<file path="src/rtl/ham_encoder_tx.sv">
// Purpose: Hamming(7,4) encoder feeding a codeword FIFO and a bit-serial framer (SOF/EOF marked).
// Latency: nibble accepted on edge k -> first bit (tx_sof) presented after edge k+1 from an idle system.
// Backpressure: din_ready drops when the FIFO is full; tx_ready=0 freezes all tx_* outputs.
//
// Ports:
//   clk, rst             clock, asynchronous active-high reset
//   din/din_valid/din_ready   4-bit nibble in (din[0]=d1 .. din[3]=d4), valid/ready handshake
//   tx_bit/tx_valid/tx_ready  serial codeword bit out, valid/ready handshake
//   tx_sof, tx_eof       first / last bit of the codeword currently presented
//   fifo_level           codewords queued (the one in the shifter is not counted)
//   inj_en, inj_pos      only with HAM_ERR_INJECT_EN: flip codeword position inj_pos (1..7) on accept
//
// Optional feature macro: HAM_ERR_INJECT_EN (adds inj_en/inj_pos error injection ports).
// Codeword layout: code[i-1] is position i; positions 1..7 = p1 p2 d1 p4 d2 d3 d4.

module ham_encoder_tx #(
  parameter int FIFO_DEPTH = 4,
  parameter int BIT_ORDER  = 0
) (
  input  logic                          clk,
  input  logic                          rst,
  input  logic [3:0]                    din,
  input  logic                          din_valid,
  output logic                          din_ready,
  output logic                          tx_bit,
  output logic                          tx_valid,
  input  logic                          tx_ready,
  output logic                          tx_sof,
  output logic                          tx_eof,
  output logic [$clog2(FIFO_DEPTH):0]   fifo_level
`ifdef HAM_ERR_INJECT_EN
  ,
  input  logic                          inj_en,
  input  logic [2:0]                    inj_pos
`endif
);

  localparam int AW = $clog2(FIFO_DEPTH);
  localparam int LW = AW + 1;

  typedef enum logic {IDLE, SHIFT} state_t;

  // ---------------------------------------------------------------------------
  // Encoder (combinational on din)
  // ---------------------------------------------------------------------------
  logic [6:0] enc_code;
  logic [6:0] wr_code;

  always_comb begin
    enc_code    = '0;
    enc_code[0] = din[0] ^ din[1] ^ din[3];  // p1
    enc_code[1] = din[0] ^ din[2] ^ din[3];  // p2
    enc_code[2] = din[0];                    // d1
    enc_code[3] = din[1] ^ din[2] ^ din[3];  // p4
    enc_code[4] = din[1];                    // d2
    enc_code[5] = din[2];                    // d3
    enc_code[6] = din[3];                    // d4
  end

`ifdef HAM_ERR_INJECT_EN
  logic [6:0] inj_mask;

  // inj_pos=0 means "no error"; positions 1..7 map to codeword bits 0..6.
  always_comb begin
    inj_mask = '0;
    if (inj_en && (inj_pos != 3'd0)) begin
      inj_mask = 7'd1 << (inj_pos - 3'd1);
    end
  end

  assign wr_code = enc_code ^ inj_mask;
`else
  assign wr_code = enc_code;
`endif

  // ---------------------------------------------------------------------------
  // Codeword FIFO
  // ---------------------------------------------------------------------------
  logic [6:0]    mem [FIFO_DEPTH];
  logic [AW-1:0] wr_ptr;
  logic [AW-1:0] rd_ptr;
  logic [LW-1:0] level_q;
  logic          full;
  logic          empty;
  logic          push;
  logic          pop;

  assign full       = (level_q == LW'(FIFO_DEPTH));
  assign empty      = (level_q == '0);
  // No pass-through: a full FIFO refuses input even if the shifter pops this cycle.
  assign din_ready  = !full && !rst;
  assign push       = din_valid && din_ready;
  assign fifo_level = level_q;

  always_ff @(posedge clk) begin
    if (push) begin
      mem[wr_ptr] <= wr_code;
    end
  end

  // Depth is a power of two, so the pointers wrap naturally.
  always_ff @(posedge clk or posedge rst) begin
    if (rst) begin
      wr_ptr  <= '0;
      rd_ptr  <= '0;
      level_q <= '0;
    end else begin
      if (push) wr_ptr <= wr_ptr + 1'b1;
      if (pop)  rd_ptr <= rd_ptr + 1'b1;
      case ({push, pop})
        2'b10:   level_q <= level_q + 1'b1;
        2'b01:   level_q <= level_q - 1'b1;
        default: level_q <= level_q;
      endcase
    end
  end

  // ---------------------------------------------------------------------------
  // Serializer FSM
  // ---------------------------------------------------------------------------
  state_t     state_q;
  state_t     state_d;
  logic [6:0] shreg;
  logic [2:0] bit_cnt;
  logic       adv;
  logic [2:0] bit_idx;

  assign bit_idx = (BIT_ORDER == 0) ? bit_cnt : (3'd6 - bit_cnt);

  always_ff @(posedge clk or posedge rst) begin
    if (rst) begin
      state_q <= IDLE;
    end else begin
      state_q <= state_d;
    end
  end

  always_comb begin
    state_d  = state_q;
    pop      = 1'b0;
    adv      = 1'b0;
    tx_valid = 1'b0;
    tx_bit   = 1'b0;
    tx_sof   = 1'b0;
    tx_eof   = 1'b0;
    case (state_q)
      IDLE: begin
        if (!empty) begin
          pop     = 1'b1;
          state_d = SHIFT;
        end
      end
      SHIFT: begin
        tx_valid = 1'b1;
        tx_bit   = shreg[bit_idx];
        tx_sof   = (bit_cnt == 3'd0);
        tx_eof   = (bit_cnt == 3'd6);
        if (tx_ready) begin
          if (bit_cnt != 3'd6) begin
            adv = 1'b1;
          end else if (!empty) begin
            // Reload on the last bit so consecutive frames have no gap.
            pop = 1'b1;
          end else begin
            state_d = IDLE;
          end
        end
      end
      default: state_d = IDLE;
    endcase
  end

  always_ff @(posedge clk or posedge rst) begin
    if (rst) begin
      shreg   <= '0;
      bit_cnt <= '0;
    end else if (pop) begin
      shreg   <= mem[rd_ptr];
      bit_cnt <= '0;
    end else if (adv) begin
      bit_cnt <= bit_cnt + 3'd1;
    end
  end

endmodule

</file>
<file path="config.mk">
export PLATFORM = asap7
export DESIGN_NAME = ham_encoder_tx
export DESIGN_NICKNAME = d
export VERILOG_FILES = /design/src/rtl/ham_encoder_tx.sv
export SDC_FILE = /design/constraint.sdc
export NUM_CORES = 1
export LEC_CHECK = 0
export BUFFER_PORTS_ARGS = -buffer_cell BUFx2_ASAP7_75t_R
export CORE_MARGIN = 1
export CORE_UTILIZATION = 55
export CORNER = WC
export DETAILED_ROUTE_END_ITERATION = 7
export GPL_TIMING_DRIVEN = 0
export PLACE_DENSITY_LB_ADDON = 0.05
export SYNTH_ARGS = -nofsm -noshare
export SYNTH_HDL_FRONTEND = slang
export SYNTH_SLANG_ARGS = --single-unit
</file>
<file path="constraint.sdc">
# times in ps, capacitances in fF
create_clock -name clk -period 445 [get_ports clk]
set_input_delay 44.5 -clock clk [delete_from_list [all_inputs] [get_ports clk]]
set_output_delay 44.5 -clock clk [all_outputs]
set_load 2 [all_outputs]
</file>
==> flow_summary_export.csv, run 1 <==
group,metric,value,unit
clocking,cts_tree,"built",
pwr,peakVddDrop,2380,µV
worst_setup_path,critPathLaunchType,"register",
sta,min_period_over_period,0.980,
worst_setup_path,worstPathMaxFanout,8,
placement,dp.final_hpwl,485,µm
worst_setup_path,r2r-start,"bit_cnt[0]$_DFFE_PP0P_",
worst_setup_path,critPathBufInv,2,
die,boundaryPins,16,
sta,rsz0062_at_grt,"true",
yosys,synth_area,36.9,µm²
final_layout,fillers,395,
placement,gp_congestion,0.549,
pwr,switching_share,0.365,
final_layout,syn_to_final_growth,12.7,%
sta,tightest_slew,114,ps
sta,tns,0,ps
clocking,clk_latency,84,ps
route,wl_m2,289,µm
die,initial_utilization,0.558,
sta,fin_crit,436,ps
worst_setup_path,crit_arrival,392,ps
sta,drv_slew,0,
route,wl_m4,46,µm
final_layout,layout-drive-gt1-share,0.346,
sta,hold_viol_final,0,
global_routing,grt_max_degree,23,
clocking,clockBufferDepth,2,
clocking,clkTransAtPathRegs,64,ps
sta,setup_viol,0,
global_routing,grtUsageTotal,0.0829,
yosys,post-synth-top-count-cell,"INVx1",
yosys,yosys-top-cells-area,"DFFHQNx1, DFFASRHQNx1, OA211x2, OR4x1, NAND2x1",
yosys,synth_top_area_cell,"DFFHQNx1",
clocking,cts_root_buf,"BUFx2",
global_routing,grt_pass1_wl,1080,µm
worst_setup_path,critPathSlowestCell,"DFFASRHQNx1",
yosys,async_flop_share,0.391,
status,status,"finished, final reports clean",
worst_setup_path,crit_type,"reg -> out",
worst_setup_path,path_depth,6,
die,dieHeight,10.2,µm
die,die_w,10.2,µm
global_routing,grt_pass1_vias,2245,
route,routed_wl,651,µm
route,ant_nets,0,
worst_setup_path,rr_worst_depth,6,
worst_hold_path,hp-class,"in -> async",
die,rows,30,
worst_setup_path,cp-end-kind,"primary output",
pwr,pwr_density_cell,12200,nW/µm²
clocking,cts_buffers,5,
worst_setup_path,crit_required,401,ps
pwr,p_leak,428,nW
yosys,ys_warn_count,1,
pwr,p_switching,185,µW
final_layout,diodes,0,
route,drt-initial-drc-count,79,
sta,fin_worst_skew,10.7,ps
final_layout,nNetsFinal,332,
worst_setup_path,r2r_end,"rd_ptr[1]$_DFFE_PP0P_",
yosys,synth_ff_type,"DFFHQNx1",
sta,slew_headroom,0.643,
worst_setup_path,crit_chain,"BUFx6f -> NAND2x1 -> OA211x2 -> OR3x1 -> AND3x1 -> BUFx3",
worst_setup_path,r2r_slack,54,ps
worst_setup_path,critPathMaxStageDelay,105,ps
die,coreArea,66.0,µm²
die,die_area,104,µm²
yosys,seq_area_frac_synth,0.407,
clocking,numClockSinks,46,
worst_setup_path,critPathTopFamily,"flip-flops",
yosys,yosysUniqueCellTypes,34,
placement,portBuffers,15,
route,vias_per_cell,6.62,
yosys,synth_common_cells,"INVx1, DFFHQNx1, OA211x2",
yosys,synth-seq-cells,46,
pwr,clockPowerShare,0.081,
route,vias,2543,
sta,setup_ws,8.75,ps
global_routing,grt-ovfl-total,0,
sta,fmax,2290,MHz
clocking,htree_num_levels,2,
route,wire_per_inst,1.70,µm
route,wl_m3,300,µm
pwr,power_frac_seq,0.412,
yosys,syn_inst,278,
yosys,synth_top_area_share,0.222,
yosys,synth.avg_cell_area,0.133,µm²
pwr,p_int,321,µW
worst_setup_path,crit_start,"bit_cnt[1]$_DFFE_PP0P_",
route,first_pass_iters,3,
route,drc,0,
run,maxCapViolCount,0,
placement,post-place-ws,70.8,ps
pwr,p_comb_frac,0.507,
==> cell type report <==
| cell class | instances | area, µm² | area share |
|---|---|---|---|
| clock buffers | 5 | 0.365 | 0.00877 |
| multi-input cells | 167 | 17.6 | 0.424 |
| flip-flops and latches | 46 | 15.0 | 0.361 |
| tie cells | 18 | 0.787 | 0.0189 |
| clock inverters | 2 | 0.146 | 0.00351 |
| well taps | 60 | 1.75 | 0.0421 |
| repair buffers | 22 | 1.62 | 0.0389 |
| inverters | 39 | 1.75 | 0.0421 |
| plain buffers | 25 | 2.55 | 0.0614 |
==> power groups by stage <==
stage / registers (mW) / logic, mW / clock network (mW)
3_3_place_gp: 0.214 / 0.247 / 0
2_1_floorplan: 0.210 / 0.217 / 0
3_5_place_dp: 0.215 / 0.248 / 0
5_1_grt: 0.212 / 0.269 / 0.0448
4_1_cts: 0.210 / 0.255 / 0.0423
6_report: 0.209 / 0.257 / 0.0411
==> repair_timing <==
| item | 4_1_cts | 5_1_grt |
|---|---|---|
| setup endpoints to repair | 1 | 1 |
| pin swaps | 1 | 3 |
| endpoints found under the hold margin | 21 | 0 |
| hold buffers | 4 | 0 |
| gates resized for setup | 3 | 0 |
| setup buffers | 2 | 1 |
==> cell usage in the layout (no fill, tap or decap), drive strengths merged, types with 9 or more instances in the layout <==
master / netlist / layout
NAND2: 20 / 20
BUF: 25 / 52
OA21: 16 / 16
AND4: 15 / 15
DFFHQN: 28 / 28
OA211: 20 / 20
AO21: 17 / 17
NOR2: 9 / 9
AOI21: 9 / 9
TIEHI: 1 / 18
DFFASRHQN: 18 / 18
OR4: 19 / 19
INV: 39 / 41
==> cells by family after synthesis <==
group	Yosys count	synth area share
other cells	1	0.00119
buf+inv	64	0.115
xor+xnor	10	0.0439
simple gates	85	0.219
flops	46	0.407
compound gates	72	0.214
==> metrics by stage <==
| step | hold WS, ps | std cells | power, mW | utilization | instance area (µm²) |
|---|---|---|---|---|---|
| final | 3.24 | 384 | 0.506 | 0.629 | 41.6 |
| after CTS | 1.44 | 383 | 0.507 | 0.628 | 41.5 |
| after floorplan | 37.9 | 295 | 0.427 | - | 37.6 |
| after global routing | 2.17 | 384 | 0.527 | 0.629 | 41.6 |
| after detailed placement | 77.0 | 370 | 0.463 | 0.612 | 40.4 |
| after global placement | 76.1 | 370 | 0.461 | 0.612 | 40.4 |
==> tightest hold or removal path, cell delays in order <==
cell   delay, ps
BUFx2         23
BUFx2         34
INVx3         42
==> worst max path at each step <==
stage | end | slack (ps)
3_3_place_gp | mem[3][5]$_DFFE_PP_ | 70
5_1_grt | tx_bit | -8
3_5_place_dp | mem[3][5]$_DFFE_PP_ | 71
4_1_cts | tx_bit | -10
2_1_floorplan | mem[3][2]$_DFFE_PP_ | 89
6_report | tx_bit | 9
==> per-layer routing <==
layer  share of wire  vias up  global-route usage
M3              0.46       97               0.147
M7                 0        -                   0
M4             0.071       16              0.0214
M2              0.44     1406               0.219
M1                 -     1024                   -
M5             0.023        0              0.0193
M6                 0        0                   0
==> flip-flops by register name, indices dropped and copies added (netlist names) <==
signal	cells
fifo_level	3
mem	28
wr_ptr	2
state_q	1
bit_cnt	3
rd_ptr	2
shreg	7
(Power assumes the default switching activity.)
==> run 2: changes to the inputs <==
Settings changed: GPL_TIMING_DRIVEN 0 to default.
==> flow_summary_export.csv, run 2 (synthesis gave the netlist of run 1 again) <==
group,metric,value,unit
status,status,"finished, final reports clean",
route,vias,2528,
die,dieHeight,10.2,µm
worst_setup_path,crit_start,"bit_cnt[1]$_DFFE_PP0P_",
final_layout,fin_util,0.608,
route,first_pass_iters,3,
worst_hold_path,hp-class,"in -> reg",
sta,fin_worst_skew,11.3,ps
worst_setup_path,r2r-start,"fifo_level[1]$_DFFE_PP0P_",
sta,min_period_over_period,0.978,
route,drc,0,
worst_setup_path,crit_chain,"BUFx6f -> NAND2x1 -> OA211x2 -> OR3x1 -> AND3x1 -> BUFx3",
final_layout,syn_to_final_growth,8.98,%
worst_setup_path,crit_type,"reg -> out",
final_layout,nNetsFinal,320,
sta,hold_viol_final,0,
global_routing,grt_pass1_vias,2234,
die,boundaryPins,16,
placement,portBuffers,15,
route,ant_nets,0,
sta,slew_headroom,0.580,
route,wire_per_inst,1.74,µm
clocking,clkTransAtPathRegs,64,ps
final_layout,fillers,367,
sta,fin_crit,435,ps
clocking,htree_num_levels,2,
global_routing,grt_use_m3,0.156,
worst_setup_path,critPathSlowestCell,"DFFASRHQNx1",
worst_setup_path,critPathLaunchType,"register",
global_routing,grt_util_m4,0.0210,
global_routing,grt_pass1_wl,1060,µm
placement,gp_congestion,0.590,
final_layout,layout-drive-gt1-share,0.326,
route,vias_per_cell,6.78,
worst_setup_path,crit_arrival,391,ps
final_layout,diodes,0,
route,routed_wl,649,µm
route,wl_m2,263,µm
global_routing,grt_max_degree,30,
sta,tns,0,ps
sta,setup_viol,0,
final_layout,largest-register,"mem",
global_routing,m2_usage,0.197,
sta,fmax,2300,MHz
route,wl_m4,59,µm
pwr,pwr_density_cell,12300,nW/µm²
die,initial_utilization,0.558,
sta,rsz0062_at_grt,"true",
clocking,cts_buffers,5,
clocking,cts_root_buf,"BUFx2",
worst_hold_path,min_from,"din[3]",
die,coreArea,66.0,µm²
global_routing,grt-ovfl-total,0,
die,die_w,10.2,µm
final_layout,layout_commonest_cell,"BUFx2",
clocking,numClockSinks,46,
worst_setup_path,critPathMaxStageDelay,104,ps
worst_setup_path,crit_required,401,ps
global_routing,grtUsageTotal,0.0809,
clocking,clk_latency,84,ps
worst_setup_path,cp-end-kind,"primary output",
placement,dp.final_hpwl,483,µm
route,drt-initial-drc-count,41,
clocking,clockBufferDepth,2,
pwr,peakVddDrop,2760,µV
worst_setup_path,worstPathMaxFanout,9,
final_layout,final_cell_mix,"BUFx2, INVx1, DFFHQNx1",
pwr,p_leak,390,nW
sta,tightest_slew,135,ps
final_layout,multi_input_area,17.6,µm²
sta,holdWs,17.7,ps
route,wl_m3,311,µm
die,rows,30,
global_routing,busiest_layer,"M2",
clocking,cts_tree,"built",
final_layout,reg_top3,"mem x28, shreg x7",
sta,drv_slew,0,
run,maxCapViolCount,0,
die,die_area,104,µm²
final_layout,largest_reg_flops,28,
pwr,power,494,µW
final_layout,final-seq-area,15.0,µm²
run 2: cell types whose count changed in the layout (fill, tap and decap cells not counted), sizes merged:
cell	before	now
BUF	52	42
INV	41	40
run 2: worst paths after layout:
check	endpoint	slack, ps	cells past startpoint
setup / recovery	tx_bit	10	6
hold / removal	mem[2][6]$_DFFE_PP_	18	3
setup reg to reg	mem[1][4]$_DFFE_PP_	38	4
hold reg to reg	mem[3][1]$_DFFE_PP_	75	1
max in group asynchronous	shreg[4]$_DFFE_PP0P_	324	5
min in group asynchronous	fifo_level[2]$_DFFE_PP0P_	18	4
run 2: metrics by stage:
| stage | setup WS, ps | cell area, µm² | cells |
|---|---|---|---|
| global placement | 55.9 | 38.8 | 356 |
| CTS | 3.58 | 40.1 | 372 |
| floorplan | 88.6 | 37.6 | 295 |
| detailed placement | 50.4 | 38.8 | 356 |
| finish | 9.62 | 40.2 | 373 |
| global route | -5.47 | 40.2 | 373 |
run 2: final cells by class:
| class | instances | area share |
|---|---|---|
| Timing Repair Buffer | 35 | 0.0661 |
| Clock buffer | 7 | 0.0138 |
| Multi-Input combinational cell | 167 | 0.438 |
| Clock inverter | 1 | 0.00181 |
| Tie cell | 18 | 0.0196 |
| Sequential cell | 46 | 0.373 |
| Inverter | 39 | 0.0439 |
| Tap cell | 60 | 0.0436 |
run 2: routing by layer:
layer,share of wire,up-vias
M7,0,-
M6,0,0
M5,0.022,0
M4,0.091,15
M3,0.48,146
M2,0.41,1367
M1,-,1000
run 2: where the power goes:
group          internal, mW  switching, mW
combinational         0.119          0.116
clock                0.0147         0.0296
sequential            0.178         0.0362
run 2: worst max-delay path: cells and delay by family (launching register included):
| kind | cells | cell delay (ps) |
|---|---|---|
| DFF | 1 | 104 |
| AOI/OAI and AO/OA | 1 | 54 |
| buffers and inverters | 2 | 68 |
| and+or+nand+nor | 3 | 84 |
run 2: timing repair:
action | in CTS | in global routing
gates cloned | 0 | 0
endpoints found under the setup margin | 2 | 1
setup buffers | 2 | 1
hold endpoints to repair | 9 | 0
hold buffers | 6 | 0
resized for setup | 2 | 2
==> run 3: changes to the inputs <==
Settings changed: REMOVE_ABC_BUFFERS from default to 1.
Clock period 445 ps to 370 ps, I/O delays scaled along.
==> flow_summary_export.csv, run 3 (synthesis gave the netlist of run 1 again) <==
group,metric,value,unit
status,status,"finished with violations",
status,violations,"setup timing",
worst_setup_path,crit_arrival,396,ps
worst_setup_path,r2r_end,"rd_ptr[1]$_DFFE_PP0P_",
clocking,clkTransAtPathRegs,64,ps
route,wire_per_inst,1.66,µm
route,vias,2540,
final_layout,layout_commonest_cell,"BUFx2",
global_routing,busiest_layer,"M2",
clocking,clockBufferDepth,2,
route,vias_per_cell,6.48,
final_layout,final_cell_mix,"BUFx2, INVx1, DFFHQNx1",
sta,fin_worst_skew,9.20,ps
route,routed_wl,652,µm
sta,tightest_slew,109,ps
clocking,clk_latency,84,ps
placement,dp.cells,370,
die,boundaryPins,16,
clocking,cts_tree,"built",
final_layout,largest_reg_flops,28,
die,initial_utilization,0.558,
die,die_area,104,µm²
die,dieHeight,10.2,µm
placement,portBuffers,15,
pwr,pwr_density_cell,14900,nW/µm²
sta,drv_slew,0,
final_layout,layout-drive-gt1-share,0.370,
clocking,cts_buffers,5,
worst_hold_path,hold_depth,3,
worst_setup_path,r2r-start,"bit_cnt[0]$_DFFE_PP0P_",
route,first_pass_iters,4,
sta,slew_headroom,0.660,
placement,dpl-instance-area,40.1,µm²
pwr,p_leak,447,nW
global_routing,grt_use_m3,0.161,
worst_setup_path,r2r_slack,-6,ps
sta,setup_viol,4,
worst_setup_path,worstPathMaxFanout,8,
pwr,peakVddDrop,3710,µV
worst_setup_path,critPathLaunchType,"register",
worst_hold_path,whs_endpoint,"mem[2][6]$_DFFE_PP_",
global_routing,grt_util_m4,0.0206,
final_layout,stdcell_count,392,
final_layout,fin_area,42.5,µm²
global_routing,grt_pass1_wl,1070,µm
final_layout,nNetsFinal,339,
clocking,cts_root_buf,"BUFx2",
sta,fin_crit,433,ps
global_routing,m2_usage,0.196,
final_layout,reg_top3,"mem x28, shreg x7",
sta,min_period_over_period,1.17,
global_routing,grt_max_degree,30,
final_layout,largest-register,"mem",
placement,dp.final_hpwl,484,µm
die,coreArea,66.0,µm²
die,die_w,10.2,µm
worst_setup_path,crit_required,333,ps
global_routing,grt-ovfl-total,0,
final_layout,syn_to_final_growth,15.3,%
global_routing,grtUsageTotal,0.0819,
placement,gp_congestion,0.548,
clocking,numClockSinks,46,
worst_setup_path,rr_worst_depth,7,
global_routing,grt_pass1_vias,2372,
worst_setup_path,crit_type,"reg -> out",
sta,hold_viol_final,0,
final_layout,diodes,0,
final_layout,fin_util,0.644,
sta,setup_ws,-62.6,ps
sta,fmax,2310,MHz
worst_hold_path,hp-class,"in -> reg",
worst_hold_path,min_from,"din[3]",
route,drc,0,
route,ant_nets,0,
worst_setup_path,cp-end-kind,"primary output",
die,rows,30,
route,drt-initial-drc-count,59,
sta,rsz0062_at_grt,"true",
run,maxCapViolCount,0,
clocking,htree_num_levels,2,
[run 3: how the worst max path moves through the flow]
stage / start / to / slack, ps / cells past startpoint
floorplan: bit_cnt[1]$_DFFE_PP0P_ / rd_ptr[0]$_DFFE_PP0P_ / -47 / 4
finish: bit_cnt[1]$_DFFE_PP0P_ / tx_bit / -63 / 6
CTS: bit_cnt[1]$_DFFE_PP0P_ / tx_bit / -63 / 6
detailed placement: bit_cnt[1]$_DFFE_PP0P_ / tx_bit / 16 / 6
global placement: bit_cnt[1]$_DFFE_PP0P_ / tx_bit / 17 / 6
global route: bit_cnt[1]$_DFFE_PP0P_ / tx_bit / -79 / 6
[run 3: report_power, final]
| part | internal [mW] | switching [mW] |
|---|---|---|
| Clock | 0.0296 | 0.0364 |
| Sequential | 0.215 | 0.0401 |
| Combinational | 0.165 | 0.149 |
[run 3: final cells by class]
cell class | count | area, µm²
clock buffers | 7 | 0.773
inverters | 39 | 1.76
fillers | 374 | 23.5
clock inverters | 1 | 0.0729
well taps | 60 | 1.75
flip-flops and latches | 46 | 15.0
tie cells | 18 | 0.787
multi-input cells | 167 | 17.7
repair buffers | 54 | 4.65
[run 3: stage by stage]
| stage | power [mW] | setup WS [ps] | setup TNS (ps) | hold WS [ps] |
|---|---|---|---|---|
| CTS | 0.629 | -62.9 | -127 | 7.52 |
| global placement | 0.552 | 17.1 | 0 | 57.3 |
| floorplan | 0.485 | -46.7 | -607 | 30.4 |
| finish | 0.635 | -62.6 | -139 | 9.16 |
| global route | 0.659 | -79.5 | -197 | 5.18 |
| detailed placement | 0.554 | 15.7 | 0 | 57.0 |
[run 3: layer usage]
layer,routed length [µm],vias to the layer above
M5,14,0
M6,0,0
M1,-,1037
M4,38,19
M3,324,114
M7,0,-
M2,274,1370
[run 3: critical path: stages, from the launching register on]
cell	delay, ps
DFFASRHQNx1	106
BUFx6f	38
NAND2x1	14
OA211x2	54
OR3x1	45
AND3x1	26
BUFx3	29
[run 3: timing repair]
| item | in CTS | in global routing |
|---|---|---|
| hold buffers | 6 | 0 |
| endpoints found under the hold margin | 7 | 0 |
| setup buffers | 5 | 3 |
| endpoints found under the setup margin | 4 | 13 |
| resized for setup | 8 | 9 |
| pin swaps | 2 | 4 |
